===== config.mk =====
export PLATFORM = asap7
export DESIGN_NAME = alu_arbiter
export DESIGN_NICKNAME = d
export VERILOG_FILES = /design/src/rtl/alu_arbiter.sv
export SDC_FILE = /design/constraint.sdc
export NUM_CORES = 1
export LEC_CHECK = 0
export ABC_AREA = 1
export BUFFER_PORTS_ARGS = -buffer_cell BUFx2_ASAP7_75t_R
export CORE_MARGIN = 1
export CORE_UTILIZATION = 64
export CORNER = TC
export CTS_BUF_LIST = BUFx8_ASAP7_75t_R BUFx16f_ASAP7_75t_R
export DETAILED_ROUTE_END_ITERATION = 10
export PLACE_DENSITY = 0.95
export SETUP_SLACK_MARGIN = 30.0
export SLEW_MARGIN = 5
export SYNTH_ARGS = -nofsm -noshare
export SYNTH_HDL_FRONTEND = slang
export SYNTH_SLANG_ARGS = --single-unit

===== constraint.sdc =====
# times in ps, capacitances in fF
create_clock -name clk -period 780 [get_ports clk]
set_input_delay 156 -clock clk [delete_from_list [all_inputs] [get_ports clk]]
set_output_delay 156 -clock clk [all_outputs]
set_load 2 [all_outputs]

===== src/rtl/alu_arbiter.sv =====
// Two-requester, single-ALU arbiter: accept one op in IDLE, compute in EXEC, hold result in RESP.
// Define ALU_ARB_RR_EN for round-robin arbitration; the default build uses fixed priority (req0 first).
module alu_arbiter #(
  parameter int WIDTH = 32
) (
  input  logic             clk,
  input  logic             reset,
  input  logic             req0_valid,
  output logic             req0_ready,
  input  logic [WIDTH-1:0] req0_a,
  input  logic [WIDTH-1:0] req0_b,
  input  logic [3:0]       req0_ctrl,
  input  logic             req1_valid,
  output logic             req1_ready,
  input  logic [WIDTH-1:0] req1_a,
  input  logic [WIDTH-1:0] req1_b,
  input  logic [3:0]       req1_ctrl,
  output logic             rsp_valid,
  input  logic             rsp_ready,
  output logic             rsp_id,
  output logic [WIDTH-1:0] rsp_result,
  output logic             rsp_zero,
  output logic             busy,
  output logic [1:0]       dbg_state
);

  // Handshake: a request transfers on a rising edge where reqN_valid && reqN_ready;
  // a response transfers on a rising edge where rsp_valid && rsp_ready.
  typedef enum logic [1:0] {
    IDLE = 2'd0,
    EXEC = 2'd1,
    RESP = 2'd2
  } state_t;

  state_t           state_q, state_d;
  logic [WIDTH-1:0] a_q, a_d, b_q, b_d;
  logic [3:0]       ctrl_q, ctrl_d;
  logic             id_q, id_d;
  logic [WIDTH-1:0] result_q, result_d;
  logic             zero_q, zero_d;
  logic             rsp_id_q, rsp_id_d;
  logic             gnt0, gnt1;
  logic [WIDTH-1:0] alu_res;

`ifdef ALU_ARB_RR_EN
  logic last_q, last_d;

  // On contention the requester not granted last wins.
  always_comb begin
    gnt0 = req0_valid && (!req1_valid || last_q);
    gnt1 = req1_valid && (!req0_valid || !last_q);
  end

  always_ff @(posedge clk or posedge reset) begin
    if (reset) last_q <= 1'b1;
    else       last_q <= last_d;
  end
`else
  always_comb begin
    gnt0 = req0_valid;
    gnt1 = req1_valid && !req0_valid;
  end
`endif

  assign req0_ready = (state_q == IDLE) && !reset && gnt0;
  assign req1_ready = (state_q == IDLE) && !reset && gnt1;

  always_comb begin
    case (ctrl_q)
      4'b0000: alu_res = a_q & b_q;
      4'b0001: alu_res = a_q | b_q;
      4'b0010: alu_res = a_q + b_q;
      4'b0110: alu_res = a_q - b_q;
      default: alu_res = '0;
    endcase
  end

  always_comb begin
    state_d  = state_q;
    a_d      = a_q;
    b_d      = b_q;
    ctrl_d   = ctrl_q;
    id_d     = id_q;
    result_d = result_q;
    zero_d   = zero_q;
    rsp_id_d = rsp_id_q;
`ifdef ALU_ARB_RR_EN
    last_d   = last_q;
`endif
    case (state_q)
      IDLE: begin
        if (req0_ready) begin
          a_d     = req0_a;
          b_d     = req0_b;
          ctrl_d  = req0_ctrl;
          id_d    = 1'b0;
          state_d = EXEC;
`ifdef ALU_ARB_RR_EN
          last_d  = 1'b0;
`endif
        end else if (req1_ready) begin
          a_d     = req1_a;
          b_d     = req1_b;
          ctrl_d  = req1_ctrl;
          id_d    = 1'b1;
          state_d = EXEC;
`ifdef ALU_ARB_RR_EN
          last_d  = 1'b1;
`endif
        end
      end
      EXEC: begin
        result_d = alu_res;
        zero_d   = (alu_res == '0);
        rsp_id_d = id_q;
        state_d  = RESP;
      end
      RESP: begin
        if (rsp_ready) state_d = IDLE;
      end
      default: state_d = IDLE;
    endcase
  end

  always_ff @(posedge clk or posedge reset) begin
    if (reset) begin
      state_q  <= IDLE;
      a_q      <= '0;
      b_q      <= '0;
      ctrl_q   <= '0;
      id_q     <= 1'b0;
      result_q <= '0;
      zero_q   <= 1'b1;
      rsp_id_q <= 1'b0;
    end else begin
      state_q  <= state_d;
      a_q      <= a_d;
      b_q      <= b_d;
      ctrl_q   <= ctrl_d;
      id_q     <= id_d;
      result_q <= result_d;
      zero_q   <= zero_d;
      rsp_id_q <= rsp_id_d;
    end
  end

  assign rsp_valid  = (state_q == RESP);
  assign busy       = (state_q != IDLE);
  assign rsp_id     = rsp_id_q;
  assign rsp_result = result_q;
  assign rsp_zero   = zero_q;
  assign dbg_state  = state_q;

endmodule


==> Yosys cells after proc, flatten, opt, wreduce, memory -nomap -nowiden <==
Index checks and enable logic that the tools add are counted.
{ "word_totals": {"register_bits": 105, "in_bits": 141, "output_inout_bits": 40} }
{ "op_classes": {"add_sub_neg": 2, "n_eq_ne": 7, "muxes": 13, "n_bitwise": 2, "reduce_logical": 13} }
{ "ops": {"columns": ["cell", "count"], "rows": [
  ["32-bit 2-to-1 mux", 4],
  ["32-bit case mux with 4 select lines", 1],
  ["32-bit adder", 1],
  ["32-bit bitwise AND", 1],
  ["32-bit zero test", 1],
  ["32-bit bitwise OR", 1],
  ["32-bit subtractor", 1],
  ["4-bit 2-to-1 mux", 2],
  ["2-bit 2-to-1 mux", 3],
  ["2-bit case mux with 3 select lines", 1],
  ["4-bit by 1-bit == test with 1-bit output, second input constant", 1],
  ["4-bit by 2-bit == test with 1-bit output, second input constant", 1],
  ["4-bit by 3-bit == test with 1-bit output, second input constant", 1],
  ["1-bit logical AND", 4],
  ["4-bit zero test", 1],
  ["2-bit AND reduction", 2],
  ["2-bit nonzero test", 2],
  ["3-bit != test, second input constant", 1],
  ["2-bit by 1-bit == test with 1-bit output, second input constant", 1],
  ["2-bit == test, second input constant", 1],
  ["1-bit zero test", 2],
  ["2-bit zero test", 1],
  ["1-bit 2-to-1 mux", 2],
  ["2-bit by 1-bit != test with 1-bit output, second input constant", 1]
]} }

==> Depth between registers and ports, before layout <==
Gate-level depths: netlist (run 1).
{ "logic_depth": {"word_depth": 6, "ltp_mapped": 23, "depth_no_buf": 21} }

==> Least setup slack after synthesis (run 1) <==
Ideal clock, no wire load.
{ "synth_timing": {"kind": "register -> register", "startpoint": "register b_q[0]", "endpoint": "register zero_q, in the netlist rsp_zero", "arrival_ps": 485.0, "required_time_ps": 756.8, "slack_ps": 271.7, "path_stages_with_launch": 21, "n_path_buf": 0, "synth_period_minus_slack_ps": 508.3, "path_cell_list": "DFFASRHQNx1 NAND2x2 NOR2x2 NAND2x2 OAI21x1 NAND2x2 INVx2 NAND3x1 AOI21x1 NOR2x2 NOR2x1 NAND2x1 NOR2x1 INVx1 NOR2x1 NOR2x1 AND2x2 OAI21x1 NOR2x1 NAND3x1 OAI21x1"} }
{ "synth_between": {"elab_chain_len": 3, "elab_cells_between_ends": 6} }
{ "synth_lines": {"columns": ["element", "line_no", "source"], "rows": [
  ["start: declaration", "36", "logic [WIDTH-1:0] a_q, a_d, b_q, b_d;"],
  ["start signal: assignment", "129", "b_q <= '0;"],
  ["start signal: assignment", "138", "b_q <= b_d;"],
  ["32-bit subtractor, or another cell as far along", "73", "4'b0110: alu_res = a_q - b_q;"],
  ["32-bit case mux with 4 select lines (*)", "69", "case (ctrl_q)"],
  ["32-bit zero test (*)", "114", "zero_d = (alu_res == '0);"],
  ["end signal: assignment", "142", "zero_q <= zero_d;"],
  ["end: declaration", "40", "logic zero_q, zero_d;"]
]} }
Mark *: on every way between the ends. The rest lies on a longest branch, timed or not.
A chain may end at the register's enable or synchronous reset.

==> Worst setup path in the final report (run 1) <==
{ "layout_timing": {"startpoint": "register ctrl_q[0]", "endpoint": "register zero_q, in the netlist rsp_zero"} }
{ "layout_between": {"elab_chain_len": 3, "elab_cells_between_ends": 6} }
{ "layout_lines": {"columns": ["element", "line_no", "source"], "rows": [
  ["start: declaration", "37", "logic [3:0] ctrl_q, ctrl_d;"],
  ["start signal: assignment", "139", "ctrl_q <= ctrl_d;"],
  ["4-bit by 3-bit == test with 1-bit output, or another cell as far along", "69", null],
  ["32-bit case mux with 4 select lines (*)", "69", null],
  ["32-bit zero test (*)", "114", null]
]} }
Marks and branches as above.

==> results.rst, run 1 <==
.. list-table::
   :header-rows: 1

   * - Metric
     - Value
   * - Leak
     - 124 nW
   * - Setup repair after global routing missed its margin
     - false
   * - Setup_tns
     - 0 ps
   * - Reported max-cap violation count
     - 0
   * - Path depth of the worst reg2reg path
     - 20
   * - Worst-skew pair later-pin latency
     - 60 ps
   * - Hold path endpoint
     - rsp_result[0]$_DFFE_PP0P_
   * - Wire length per cell
     - 2.15 um
   * - Clock Tree Root
     - BUFx8_ASAP7_75t_R
   * - Die Ht
     - 18.1 um
   * - Startpoint Class
     - flip-flop
   * - M3 demand-to-capacity share in global routing
     - 27.8%
   * - Vias after detailed routing
     - 13488
   * - Pre-Repair DR Iteration Count
     - 4
   * - Capture point of the worst reg-to-reg path
     - rsp_zero$_DFFE_PP1P_
   * - Area of the placeable core
     - 255 um2
   * - Die area
     - 326 um2
   * - CTS Buf Count
     - 9
   * - Largest net degree at the start of global routing
     - 72
   * - Sequential share of the synthesized area
     - 24.1%
   * - Hold Path Origin
     - rsp_result[0]$_DFFE_PP0P_
   * - Worst-case clock skew
     - 5.85 ps
   * - Slack of the worst reg-to-reg path
     - 108 ps
   * - Required time worst endpoint
     - 819 ps
   * - Net count of the finished layout
     - 1808
   * - Yosys Warn Count
     - 1
   * - Total congestion overflow
     - 0
   * - Row count
     - 59
   * - TritonCTS clock tree
     - built
   * - Initial Utilization
     - 64.8%
   * - CP Data Arrival Time
     - 710 ps
   * - Total standard cell area after synthesis
     - 165 um2
   * - Detail-routed via count per cell
     - 7.54
   * - M4 track demand over resource
     - 5.07%
   * - Number of global-route vias before repair
     - 12313
   * - Slew Viols, Final
     - 0
   * - Min Clock Period, post-route
     - 672 ps
   * - # clock sinks
     - 105
   * - Number of DRC violations after detailed-routing iteration 0
     - 266
   * - Final Setup Violations
     - 0
   * - Leading cell types in the layout, fill and taps excluded
     - INVx1_ASAP7_75t_R (201), BUFx2_ASAP7_75t_R (180), NOR2x1_ASAP7_75t_R (177)
   * - Remaining DRCs
     - 0
   * - Wire length of the first global-routing pass
     - 6.06 mm
   * - Main flop type after synthesis
     - DFFASRHQNx1_ASAP7_75t_R
   * - Clock transition time at the flip-flop clock pins of the worst setup and hold paths
     - 21 ps
   * - Min-Delay Path Depth
     - 1
   * - GP Congestion
     - 0.644
   * - H-Tree Level Count
     - 3
   * - Pwr Total
     - 1.76 mW
   * - CTS-repair resized insts
     - 0
   * - Antenna Nets Post-Route
     - 0
   * - Number of cells produced by synthesis
     - 1432
   * - Global-route total usage across every layer
     - 14.3%
   * - Total of flip-flops plus latches after synthesis
     - 105
   * - Most frequent standard cell in the layout excluding fill and tap cells
     - INVx1_ASAP7_75t_R
   * - CP Cell Sequence
     - INVx2 > NOR2x1 > NAND2x2 > OAI21x1 > NAND2x2 > INVx2 > NAND3x1 > AOI21x1 > NOR2x2 > NOR2x1 > NAND2x1 > NOR2x1 > INVx1 > NOR2x1 > NOR2x1 > AND2x2 > OAI21x1 > NOR2x1 > NAND3x1 > OAI21x1
   * - Antenna Cells
     - 0
   * - M2 global-route usage
     - 34.2%
   * - Total wire length
     - 3.84 mm
   * - Slowest library cell on the worst path
     - DFFASRHQNx1_ASAP7_75t_R
   * - Slew @ Worst Pin
     - 262 ps
   * - Worst Path Class, Setup
     - flip-flop to flip-flop
   * - Fraction of final layout cells sized beyond drive strength 1
     - 21.1%
   * - Status
     - finished, final reports clean
   * - Number of buffers added on ports
     - 180
   * - Final Hold Vio Count
     - 0
   * - Crit path largest cell delay
     - 116 ps
   * - Power Density
     - 9570 nW/um2
   * - Maximum vdd drop
     - 3770 uV
   * - Buffers inserted during post-CTS setup optimization
     - 0
   * - Horiz. Die Dim
     - 18.1 um
   * - Worst Hold Class
     - flip-flop to flip-flop
   * - Async SR Flop Fraction
     - 100%
   * - Most frequent cell on the critical path
     - NOR2x1_ASAP7_75t_R
   * - Max transition margin
     - 18.2%
   * - Number of hold buffers added after cts
     - 0
   * - Clock buffer depth
     - 2
   * - Busiest layer in global routing
     - M2
   * - Achievable clock frequency
     - 1490 MHz
   * - Number of library cell types mapped by synthesis
     - 35
   * - Sort of element at the end of the critical path
     - flip-flop
   * - Detailed Place HPWL
     - 3.20 mm
   * - Area Overhead vs Synth
     - 11.4%
   * - Syn avg cell area
     - 0.115 um2
   * - Number of top-level pins
     - 181
   * - Share of the clock period used by the worst path after layout
     - 86.1%
   * - Max FO, Critical Path
     - 28
   * - Origin of the critical flop-to-flop path
     - ctrl_q[0]$_DFFE_PP0P_
==> flip-flops by register name, summed over array words and instances (netlist names) <==
| register | flops |
|---|---|
| a_q | 32 |
| b_q | 32 |
| ctrl_q | 4 |
| dbg_state | 2 |
| id_q | 1 |
| rsp_id | 1 |
| rsp_result | 32 |
| rsp_zero | 1 |
==> synthesized netlist by cell type, types with 2 or more instances <==
| cell | instances | area [um2] |
|---|---|---|
| AND2x2_ASAP7_75t_R | 32 | 2.80 |
| AND3x1_ASAP7_75t_R | 4 | 0.350 |
| AND4x1_ASAP7_75t_R | 2 | 0.204 |
| AO21x1_ASAP7_75t_R | 126 | 11.0 |
| AO22x1_ASAP7_75t_R | 68 | 8.92 |
| AOI211x1_ASAP7_75t_R | 2 | 0.350 |
| AOI21x1_ASAP7_75t_R | 111 | 12.9 |
| AOI22x1_ASAP7_75t_R | 2 | 0.292 |
| BUFx2_ASAP7_75t_R | 61 | 4.45 |
| BUFx3_ASAP7_75t_R | 6 | 0.525 |
| BUFx4f_ASAP7_75t_R | 2 | 0.233 |
| DFFASRHQNx1_ASAP7_75t_R | 105 | 39.8 |
| INVx1_ASAP7_75t_R | 203 | 8.88 |
| INVx2_ASAP7_75t_R | 10 | 0.583 |
| MAJx2_ASAP7_75t_R | 33 | 4.33 |
| NAND2x1_ASAP7_75t_R | 165 | 14.4 |
| NAND2x2_ASAP7_75t_R | 18 | 2.62 |
| NAND3x1_ASAP7_75t_R | 33 | 5.29 |
| NOR2x1_ASAP7_75t_R | 177 | 15.5 |
| NOR2x2_ASAP7_75t_R | 12 | 1.75 |
| NOR3x1_ASAP7_75t_R | 9 | 1.44 |
| OA21x2_ASAP7_75t_R | 10 | 1.02 |
| OAI21x1_ASAP7_75t_R | 131 | 15.3 |
| OR2x2_ASAP7_75t_R | 2 | 0.175 |
| OR3x1_ASAP7_75t_R | 74 | 6.47 |
| XOR2x2_ASAP7_75t_R | 25 | 4.01 |
==> stage by stage <==
stage                     cell area [um2]  hold slack (ps)  instances  utilization, %  setup slack (ps)
after floorplan                       170             56.1       1536               -               224
after global placement                182             58.0       1773            71.4               136
after detailed placement              182             58.5       1773            71.4               123
after CTS                             184             57.9       1788            72.3               121
after global routing                  184             59.9       1788            72.3              91.3
final                                 184             58.0       1788            72.3               108
==> area by class of cell <==
cell class | instances | area (um2)
inverters | 213 | 9.51
repair buffers | 190 | 14.0
flip-flops and latches | 105 | 39.8
well taps | 118 | 3.44
clock inverters | 6 | 0.729
clock buffers | 9 | 1.57
fillers | 1199 | 70.6
tie cells | 105 | 4.59
multi-input cells | 1042 | 110
==> cells by family (layout without fill, tap and decap cells) <==
family | count (synthesis) | in the layout | share of synthesized area, %
flip-flops | 105 | 105 | 24.1
buffers and inverters | 284 | 418 | 9.03
AND/OR/NAND/NOR | 529 | 529 | 31.1
XOR/XNOR | 26 | 26 | 2.53
adder cells (fa/ha/maj) | 34 | 34 | 2.75
other | 1 | 105 | 0.0265
AO/OA/AOI/OAI | 453 | 453 | 30.5
==> worst max-delay path: cells and delay by family (launching register included) <==
kind,cells,cell delay (ps)
AOI/OAI and AO/OA,4,130
buffers and inverters,3,59
and+or+nand+nor,13,332
DFF,1,116
==> worst max-delay path by stage <==
stage / startpoint / end / slack, ps / depth (start not counted)
2_1_floorplan: reset / rsp_zero$_DFFE_PP1P_ / 224 / 1
3_3_place_gp: ctrl_q[0]$_DFFE_PP0P_ / rsp_zero$_DFFE_PP1P_ / 136 / 20
3_5_place_dp: ctrl_q[0]$_DFFE_PP0P_ / rsp_zero$_DFFE_PP1P_ / 123 / 20
4_1_cts: ctrl_q[0]$_DFFE_PP0P_ / rsp_zero$_DFFE_PP1P_ / 121 / 20
5_1_grt: ctrl_q[0]$_DFFE_PP0P_ / rsp_zero$_DFFE_PP1P_ / 91 / 20
6_report: ctrl_q[0]$_DFFE_PP0P_ / rsp_zero$_DFFE_PP1P_ / 108 / 20
==> where the power goes <==
group          total, mW  switching [mW]  internal [mW]
logic               1.31           0.831          0.477
registers          0.352           0.101          0.251
clock network      0.100          0.0570         0.0432
total               1.76           0.988          0.772
==> layer usage <==
metal / routed length, um / part of all wire (%) / up-vias
M7: 0 / 0 / -
M2: 1240 / 32 / 7044
M5: 109 / 2.8 / 0
M3: 1830 / 48 / 1244
M4: 664 / 17 / 141
M1: - / - / 5059
M6: 0 / 0 / 0
Power figures use the tool's default switching activity.
==> inputs of run 2 (changes only) <==
--- a/config.mk
+++ b/config.mk
@@ -8,11 +8,11 @@
 export ABC_AREA = 1
 export BUFFER_PORTS_ARGS = -buffer_cell BUFx2_ASAP7_75t_R
 export CORE_MARGIN = 1
-export CORE_UTILIZATION = 64
+export CORE_UTILIZATION = 56
 export CORNER = TC
 export CTS_BUF_LIST = BUFx8_ASAP7_75t_R BUFx16f_ASAP7_75t_R
 export DETAILED_ROUTE_END_ITERATION = 10
-export PLACE_DENSITY = 0.95
+export PLACE_DENSITY = 0.9
 export SETUP_SLACK_MARGIN = 30.0
 export SLEW_MARGIN = 5
 export SYNTH_ARGS = -nofsm -noshare
==> run 2 against run 1 <==
Sequential cell count did not move. Sequential share of layout area barely moved. First-iteration DRC count rose by 15%. Critical path depth fell by 1. Via count fell by 0.80%. Non-clock buffer count did not move. Largest cell class unchanged. Highest routed layer is now M6.
==> results.rst, run 2 (synthesis gave the netlist of run 1 again) <==
.. list-table::
   :header-rows: 1

   * - Metric
     - Value
   * - Setup_tns
     - 0 ps (unchanged)
   * - Worst Hold Class
     - flip-flop to flip-flop
   * - Internal power contribution
     - 0.772 mW (about the same)
   * - Cell count after placement
     - 1781 (+0.45%)
   * - Pre-Repair DR Iteration Count
     - 4 (unchanged)
   * - Buffers inserted during post-CTS setup optimization
     - 0 (unchanged)
   * - Antenna Cells
     - 0 (unchanged)
   * - Global-route total usage across every layer
     - 12.9% (-1.4 points)
   * - Net count of the finished layout
     - 1808 (unchanged)
   * - Die Ht
     - 19.2 um (+6.1%)
   * - Total congestion overflow
     - 0 (unchanged)
   * - Detailed Place HPWL
     - 3.23 mm (+0.66%)
   * - Clock Tree Root
     - BUFx8_ASAP7_75t_R
   * - Power Density
     - 9560 nW/um2 (about the same)
   * - Share of the clock period used by the worst path after layout
     - 84.1% (-2.0 points)
   * - Clock buffer depth
     - 2 (unchanged)
   * - Final Hold Vio Count
     - 0 (unchanged)
   * - Sequential cell area
     - 39.8 um2 (unchanged)
   * - Largest net degree at the start of global routing
     - 71 (-1.4%)
   * - Sort of element at the end of the critical path
     - flip-flop
   * - H-Tree Level Count
     - 3 (unchanged)
   * - Reported max-cap violation count
     - 0 (unchanged)
   * - Switch Pwr
     - 0.988 mW (about the same)
   * - Fraction of final layout cells sized beyond drive strength 1
     - 21.2% (+0.047 points)
   * - Startpoint Class
     - flip-flop
   * - Area of the placeable core
     - 291 um2 (+14%)
   * - Detail-routed via count per cell
     - 7.45 (-1.3%)
   * - # clock sinks
     - 105 (unchanged)
   * - Worst-skew pair later-pin latency
     - 59 ps (about the same)
   * - Max FO, Critical Path
     - 24 (-14%)
   * - Worst Path Class, Setup
     - flip-flop to flip-flop
   * - Area Overhead vs Synth
     - 11.5% (about the same)
   * - Number of top-level pins
     - 181 (unchanged)
   * - Setup repair after global routing missed its margin
     - false
   * - Achievable clock frequency
     - 1520 MHz (+2.3%)
   * - Initial Utilization
     - 56.7% (-8.1 points)
   * - Slew Viols, Final
     - 0 (unchanged)
   * - Required time worst endpoint
     - 819 ps (about the same)
   * - Clock transition time at the flip-flop clock pins of the worst setup and hold paths
     - 20 ps (about the same)
   * - Leak
     - 124 nW (+0.13%)
   * - Status
     - finished, final reports clean
   * - CP Data Arrival Time
     - 695 ps (-15 ps)
   * - Vias after detailed routing
     - 13380 (-0.80%)
   * - Switching share of total power
     - 56.1% (about the same)
   * - Horiz. Die Dim
     - 19.2 um (+6.1%)
   * - Number of hold buffers added after cts
     - 0 (unchanged)
   * - Proportion of power drawn by combinational gates
     - 74.6% (+0.3 points)
   * - Min Clock Period, post-route
     - 656 ps (-15.2 ps)
   * - Share of total power in the clock network
     - 5.7% (about the same)
   * - Part of the total power dissipated in sequential elements
     - 19.7% (-0.3 points)
   * - Die area
     - 368 um2 (+13%)
   * - Number of DRC violations after detailed-routing iteration 0
     - 305 (+15%)
   * - Row count
     - 63 (+6.8%)
   * - GP Congestion
     - 0.631 (-2.0%)
   * - Number of standard cells in the final layout excluding fillers
     - 1797 (+0.50%)
   * - Number of buffers added on ports
     - 180 (unchanged)
   * - Slew @ Worst Pin
     - 264 ps (+2.04 ps)
   * - Remaining DRCs
     - 0 (unchanged)
   * - Most frequent standard cell in the layout excluding fill and tap cells
     - INVx1_ASAP7_75t_R
   * - Wire length of the first global-routing pass
     - 6.11 mm (+0.81%)
   * - Number of global-route vias before repair
     - 12403 (+0.73%)
   * - Antenna Nets Post-Route
     - 0 (unchanged)
   * - Maximum vdd drop
     - 2920 uV (-23%)
   * - Filler Cell Count
     - 1488 (+24%)
   * - TritonCTS clock tree
     - built
   * - Area used by multi-input combinational logic
     - 110 um2 (about the same)
   * - Final Setup Violations
     - 0 (unchanged)
   * - CTS Buf Count
     - 9 (unchanged)
   * - Max transition margin
     - 17.6% (-0.64 points)
   * - Wire length per cell
     - 2.15 um (+0.25%)
   * - Worst-case clock skew
     - 5.64 ps (-0.213 ps)
   * - Leading cell types in the layout, fill and taps excluded
     - INVx1_ASAP7_75t_R (202), BUFx2_ASAP7_75t_R (180), NOR2x1_ASAP7_75t_R (177)
   * - Total wire length
     - 3.87 mm (+0.75%)
   * - CTS-repair resized insts
     - 0 (unchanged)
run 2: changes by cell type in the layout (fill, tap and decap cells not counted):
cell,previous run,this run
INVx5_ASAP7_75t_R,0,2
BUFx3_ASAP7_75t_R,10,9
INVx4_ASAP7_75t_R,2,0
AO21x1_ASAP7_75t_R,126,125
BUFx6f_ASAP7_75t_R,0,1
AO21x2_ASAP7_75t_R,0,1
INVx3_ASAP7_75t_R,1,3
INVx2_ASAP7_75t_R,13,12
INVx1_ASAP7_75t_R,201,202
CKINVDCx5p33_ASAP7_75t_R,1,0
run 2: final timing paths:
kind	start	end	slack, ps	depth (start not counted)
max	ctrl_q[0]$_DFFE_PP0P_	rsp_zero$_DFFE_PP1P_	124	19
min	rsp_result[0]$_DFFE_PP0P_	rsp_result[0]$_DFFE_PP0P_	59	1
max reg2reg	ctrl_q[0]$_DFFE_PP0P_	rsp_zero$_DFFE_PP1P_	124	19
min reg2reg	rsp_result[0]$_DFFE_PP0P_	rsp_result[0]$_DFFE_PP0P_	59	1
max in group asynchronous	reset	b_q[18]$_DFFE_PP0P_	496	3
min in group asynchronous	reset	rsp_result[16]$_DFFE_PP0P_	125	2
run 2: area by class of cell:
class,count,share of cell area [%]
Tie cell,105,2.49
Inverter,213,5.16
Sequential cell,105,21.6
Tap cell,126,2.00
Timing Repair Buffer,190,7.63
Clock buffer,9,0.855
Clock inverter,7,0.309
Multi-Input combinational cell,1042,59.9
run 2: metrics by stage:
stage	utilization, %	cell area, um2	setup WS (ps)	total power, mW	hold slack, ps
finish	63.2	184	124	1.76	59.0
global route	63.2	184	105	1.82	62.4
CTS	63.2	184	134	1.75	59.5
detailed placement	62.5	182	139	1.65	60.1
global placement	62.5	182	161	1.62	58.6
floorplan	-	170	224	1.48	56.1
run 2: power groups by stage:
stage	registers [mW]	logic, mW	clock network [mW]
floorplan	0.317	1.17	0
global placement	0.348	1.28	0
global route	0.351	1.37	0.106
finish	0.347	1.31	0.101
CTS	0.346	1.30	0.102
detailed placement	0.350	1.30	0
run 2: layer usage:
metal	GRT usage, %	routed length, um	up-vias	share of wire [%]
M7	0	0	-	0
M6	0	2	0	0.052
M5	3.33	138	2	3.6
M4	3.99	583	146	15
M3	24.7	1800	1094	46
M2	31.1	1350	7078	35
M1	-	-	5060	-
run 2: worst max-delay path: stages (launching register included):
cell                     delay [ps]
DFFASRHQNx1_ASAP7_75t_R          68
INVx2_ASAP7_75t_R                50
NOR2x1_ASAP7_75t_R               34
NAND2x2_ASAP7_75t_R              72
BUFx3_ASAP7_75t_R                67
OAI21x1_ASAP7_75t_R              39
NAND2x1_ASAP7_75t_R              31
AOI21x1_ASAP7_75t_R              18
NOR2x1_ASAP7_75t_R               29
INVx1_ASAP7_75t_R                24
NAND2x1_ASAP7_75t_R              30
OAI21x1_ASAP7_75t_R              20
AOI21x1_ASAP7_75t_R              19
OAI21x1_ASAP7_75t_R              19
XOR2x2_ASAP7_75t_R               31
AOI21x1_ASAP7_75t_R              18
NAND2x1_ASAP7_75t_R              15
NOR2x1_ASAP7_75t_R               15
NAND3x1_ASAP7_75t_R              12
OAI21x1_ASAP7_75t_R              13
==> inputs of run 3 (changes only) <==
--- a/config.mk
+++ b/config.mk
@@ -5,7 +5,7 @@
 export SDC_FILE = /design/constraint.sdc
 export NUM_CORES = 1
 export LEC_CHECK = 0
-export ABC_AREA = 1
+export ABC_AREA = 0
 export BUFFER_PORTS_ARGS = -buffer_cell BUFx2_ASAP7_75t_R
 export CORE_MARGIN = 1
 export CORE_UTILIZATION = 56
==> constraint.sdc (replaced) <==
# times in ps, capacitances in fF
create_clock -name clk -period 657 [get_ports clk]
set_input_delay 131.4 -clock clk [delete_from_list [all_inputs] [get_ports clk]]
set_output_delay 131.4 -clock clk [all_outputs]
set_load 2 [all_outputs]
==> run 3 against run 2 <==
Maximum frequency rose by 1.7%. Core utilization grew 1.4 points. Via count up 0.64%. Setup slack worse by 110 ps. Critical path depth decreased by 1. Hold slack lost 2.0 ps. Global-route usage is 0.45 points lower. Final cell count fell by 5.3%. First-iteration DRC count rose by 51%. Critical path type unchanged.
==> results.rst, run 3 <==
.. list-table::
   :header-rows: 1

   * - Metric
     - Value
   * - Status
     - finished, final reports clean
   * - Syn avg cell area
     - 0.123 um2 (+6.4%)
   * - Antenna Nets Post-Route
     - 0 (unchanged)
   * - Clock Tree Root
     - BUFx8_ASAP7_75t_R
   * - Startpoint Class
     - flip-flop
   * - Number of cells produced by synthesis
     - 1327 (-7.3%)
   * - Main flop type after synthesis
     - DFFASRHQNx1_ASAP7_75t_R
   * - Slack of the worst reg-to-reg path
     - 12 ps (-112 ps)
   * - Number of global-route vias before repair
     - 11900 (-4.1%)
   * - Area of the placeable core
     - 285 um2 (-2.2%)
   * - Worst-case clock skew
     - 5.01 ps (-0.632 ps)
   * - Final Setup Violations
     - 0 (unchanged)
   * - Worst Hold Class
     - flip-flop to flip-flop
   * - Fraction of synthesized cell area taken by the top area cell type
     - 24.4% (+0.33 points)
   * - Path depth of the worst reg2reg path
     - 18 (-1)
   * - Global-route total usage across every layer
     - 12.4% (-0.45 points)
   * - Number of top-level pins
     - 181 (unchanged)
   * - Min-Delay Path Depth
     - 1 (unchanged)
   * - H-Tree Level Count
     - 3 (unchanged)
   * - Number of DRC violations after detailed-routing iteration 0
     - 460 (+51%)
   * - Fraction of final layout cells sized beyond drive strength 1
     - 46.5% (+25 points)
   * - Cell count after placement
     - 1680 (-5.7%)
   * - Dominant cell type by area after synthesis
     - DFFASRHQNx1_ASAP7_75t_R
   * - Setup repair after global routing missed its margin
     - true
   * - Cell with the most instances after synthesis
     - INVx1_ASAP7_75t_R
   * - Synth top cells by count
     - INVx1_ASAP7_75t_R (146), NAND2x1_ASAP7_75t_R (133), OA21x2_ASAP7_75t_R (126)
   * - Clock transition time at the flip-flop clock pins of the worst setup and hold paths
     - 21 ps (about the same)
   * - Hold Path Origin
     - rsp_result[30]$_DFFE_PP0P_
   * - Largest net degree at the start of global routing
     - 139 (+96%)
   * - Total congestion overflow
     - 0 (unchanged)
   * - Achievable clock frequency
     - 1550 MHz (+1.7%)
   * - Area Overhead vs Synth
     - 13.0%
   * - Origin of the critical flop-to-flop path
     - ctrl_q[0]$_DFFE_PP0P_
   * - Share of the clock period used by the worst path after layout
     - 98.2% (+14 points)
   * - Detailed Place HPWL
     - 2.99 mm (-7.4%)
   * - Antenna Cells
     - 0 (unchanged)
   * - Final Hold Vio Count
     - 0 (unchanged)
   * - Number of buffers added on ports
     - 180 (unchanged)
   * - Slew @ Worst Pin
     - 232 ps (-31.8 ps)
   * - Min Clock Period, post-route
     - 645 ps (-10.9 ps)
   * - Hold path endpoint
     - rsp_result[30]$_DFFE_PP0P_
   * - TritonCTS clock tree
     - built
   * - Clock buffer depth
     - 2 (unchanged)
   * - Reported max-cap violation count
     - 0 (unchanged)
   * - Total standard cell area after synthesis
     - 163 um2 (-1.4%)
   * - Die area
     - 363 um2 (-1.2%)
   * - Wire length per cell
     - 2.22 um (+3.2%)
   * - Most frequent standard cell in the layout excluding fill and tap cells
     - BUFx2_ASAP7_75t_R
   * - Total wire length
     - 3.79 mm (-2.2%)
   * - Net count of the finished layout
     - 1715 (-5.1%)
   * - Number of standard cells in the final layout excluding fillers
     - 1702 (-5.3%)
   * - Placed instance area
     - 181 um2 (-0.68%)
   * - Yosys Warn Count
     - 1 (unchanged)
   * - Initial Utilization
     - 57.2% (+0.49 points)
   * - # clock sinks
     - 105 (unchanged)
   * - Design area
     - 184 um2 (-0.10%)
   * - Required time worst endpoint
     - 696 ps (-123 ps)
   * - Detail-routed via count per cell
     - 7.91 (+6.3%)
   * - Sequential share of the synthesized area
     - 24.4% (+0.33 points)
   * - CTS Buf Count
     - 9 (unchanged)
   * - Sort of element at the end of the critical path
     - flip-flop
   * - Remaining DRCs
     - 0 (unchanged)
   * - Minimum setup slack in the final design
     - 11.6 ps (-112 ps)
   * - Vias after detailed routing
     - 13465 (+0.64%)
   * - Max transition margin
     - 27.5% (+9.9 points)
   * - Number of library cell types mapped by synthesis
     - 49 (+40%)
   * - Worst Path Class, Setup
     - flip-flop to flip-flop
   * - Die Ht
     - 19.1 um (-0.62%)
   * - CP Data Arrival Time
     - 685 ps (-10 ps)
   * - Leading cell types in the layout, fill and taps excluded
     - BUFx2_ASAP7_75t_R (180), INVx1_ASAP7_75t_R (145), NAND2x1_ASAP7_75t_R (133)
   * - Wire length of the first global-routing pass
     - 5.92 mm (-3.1%)
   * - Total of flip-flops plus latches after synthesis
     - 105 (unchanged)
   * - Setup Slack @ Placement
     - 8.59 ps (-130 ps)
   * - Capture point of the worst reg-to-reg path
     - rsp_zero$_DFFE_PP1P_
   * - GP Congestion
     - 0.610 (-3.2%)
   * - Horiz. Die Dim
     - 19.1 um (-0.62%)
   * - Max FO, Critical Path
     - 3 (-88%)
   * - Top cells by area, synth
     - DFFASRHQNx1_ASAP7_75t_R (24%), OA21x2_ASAP7_75t_R (7.9%), OA211x2_ASAP7_75t_R (7.4%)
   * - Async SR Flop Fraction
     - 100% (unchanged)
   * - Slew Viols, Final
     - 0 (unchanged)
   * - Number of hold buffers added after cts
     - 0 (unchanged)
   * - Worst-skew pair later-pin latency
     - 59 ps (about the same)
   * - Pre-Repair DR Iteration Count
     - 4 (unchanged)
   * - Row count
     - 62 (-1.6%)
run 3: cell types whose count changed in the layout (fill, tap and decap cells not counted), moves of 57 or more:
cell                 change
AO22x1_ASAP7_75t_R      -63
AO21x1_ASAP7_75t_R      -76
NOR2x1_ASAP7_75t_R     -153
INVx1_ASAP7_75t_R       -57
OA21x2_ASAP7_75t_R     +116
OAI21x1_ASAP7_75t_R    -104
OA211x2_ASAP7_75t_R    +102
AOI21x1_ASAP7_75t_R     -73
run 3: cells by family after synthesis:
logic type      Yosys count  synth area share (%)
compound gates          433                  32.0
other cells               1                0.0269
xor+xnor                 54                  5.34
fa+ha+maj                54                  4.40
flops                   105                  24.4
buf+inv                 247                  8.78
simple gates            433                  25.1
run 3: worst max path at each step:
| stage | startpoint | end | slack (ps) | cells past startpoint |
|---|---|---|---|---|
| floorplan | ctrl_q[0]$_DFFE_PP0P_ | rsp_zero$_DFFE_PP1P_ | -39 | 20 |
| global placement | ctrl_q[0]$_DFFE_PP0P_ | rsp_zero$_DFFE_PP1P_ | 13 | 18 |
| detailed placement | ctrl_q[0]$_DFFE_PP0P_ | rsp_zero$_DFFE_PP1P_ | 9 | 18 |
| CTS | ctrl_q[3]$_DFFE_PP0P_ | rsp_zero$_DFFE_PP1P_ | 11 | 18 |
| global route | ctrl_q[0]$_DFFE_PP0P_ | rsp_zero$_DFFE_PP1P_ | 3 | 18 |
| finish | ctrl_q[0]$_DFFE_PP0P_ | rsp_zero$_DFFE_PP1P_ | 12 | 18 |
run 3: what timing repair did:
action,in CTS,in global routing
pin swaps,7,4
endpoints found under the setup margin,1,1
setup buffers,4,2
gates resized for setup,0,0
cloned,0,0
run 3: final cells by class:
| type | instances | area, um2 |
|---|---|---|
| inverters | 147 | 6.50 |
| clock inverters | 7 | 1.09 |
| well taps | 124 | 3.62 |
| multi-input cells | 974 | 109 |
| fillers | 1434 | 101 |
| repair buffers | 231 | 17.9 |
| flip-flops and latches | 105 | 39.8 |
| tie cells | 105 | 4.59 |
| clock buffers | 9 | 1.57 |
run 3: metal layers:
layer | track usage (%) | vias up | wire, um
M1 | - | 5098 | -
M2 | 30.5 | 7072 | 1340
M3 | 22.9 | 1179 | 1700
M4 | 4.59 | 116 | 617
M5 | 3.16 | 0 | 124
M6 | 0 | 0 | 0
M7 | 0 | - | 0
run 3: metrics by stage:
| step | setup TNS [ps] | hold WS [ps] | util (%) |
|---|---|---|---|
| after detailed placement | 0 | 58.1 | 63.5 |
| final | 0 | 56.9 | 64.6 |
| after global routing | 0 | 58.6 | 64.6 |
| after CTS | 0 | 57.5 | 64.5 |
| after global placement | 0 | 58.2 | 63.5 |
| after floorplan | -38.6 | 56.0 | - |
run 3: worst max-delay path, cell delays in order (launching register included):
cell and delay, ps:
DFFASRHQNx1_ASAP7_75t_R 65, INVx2_ASAP7_75t_R 11, OR4x1_ASAP7_75t_R 46, AND2x4_ASAP7_75t_R 24
XNOR2x2_ASAP7_75t_R 30, FAx1_ASAP7_75t_R 20, OR2x2_ASAP7_75t_R 31, OR5x1_ASAP7_75t_R 37
OA211x2_ASAP7_75t_R 36, OR3x1_ASAP7_75t_R 37, AO21x2_ASAP7_75t_R 35, XNOR2x2_ASAP7_75t_R 30
OA22x2_ASAP7_75t_R 23, AND5x1_ASAP7_75t_R 36, AND5x1_ASAP7_75t_R 38, AND5x1_ASAP7_75t_R 38
AND4x1_ASAP7_75t_R 31, AND4x1_ASAP7_75t_R 28, AO32x2_ASAP7_75t_R 27
Power of run 3 is not shown: default switching activity piles up to over one toggle a cycle in this logic, so the estimate is an artifact.
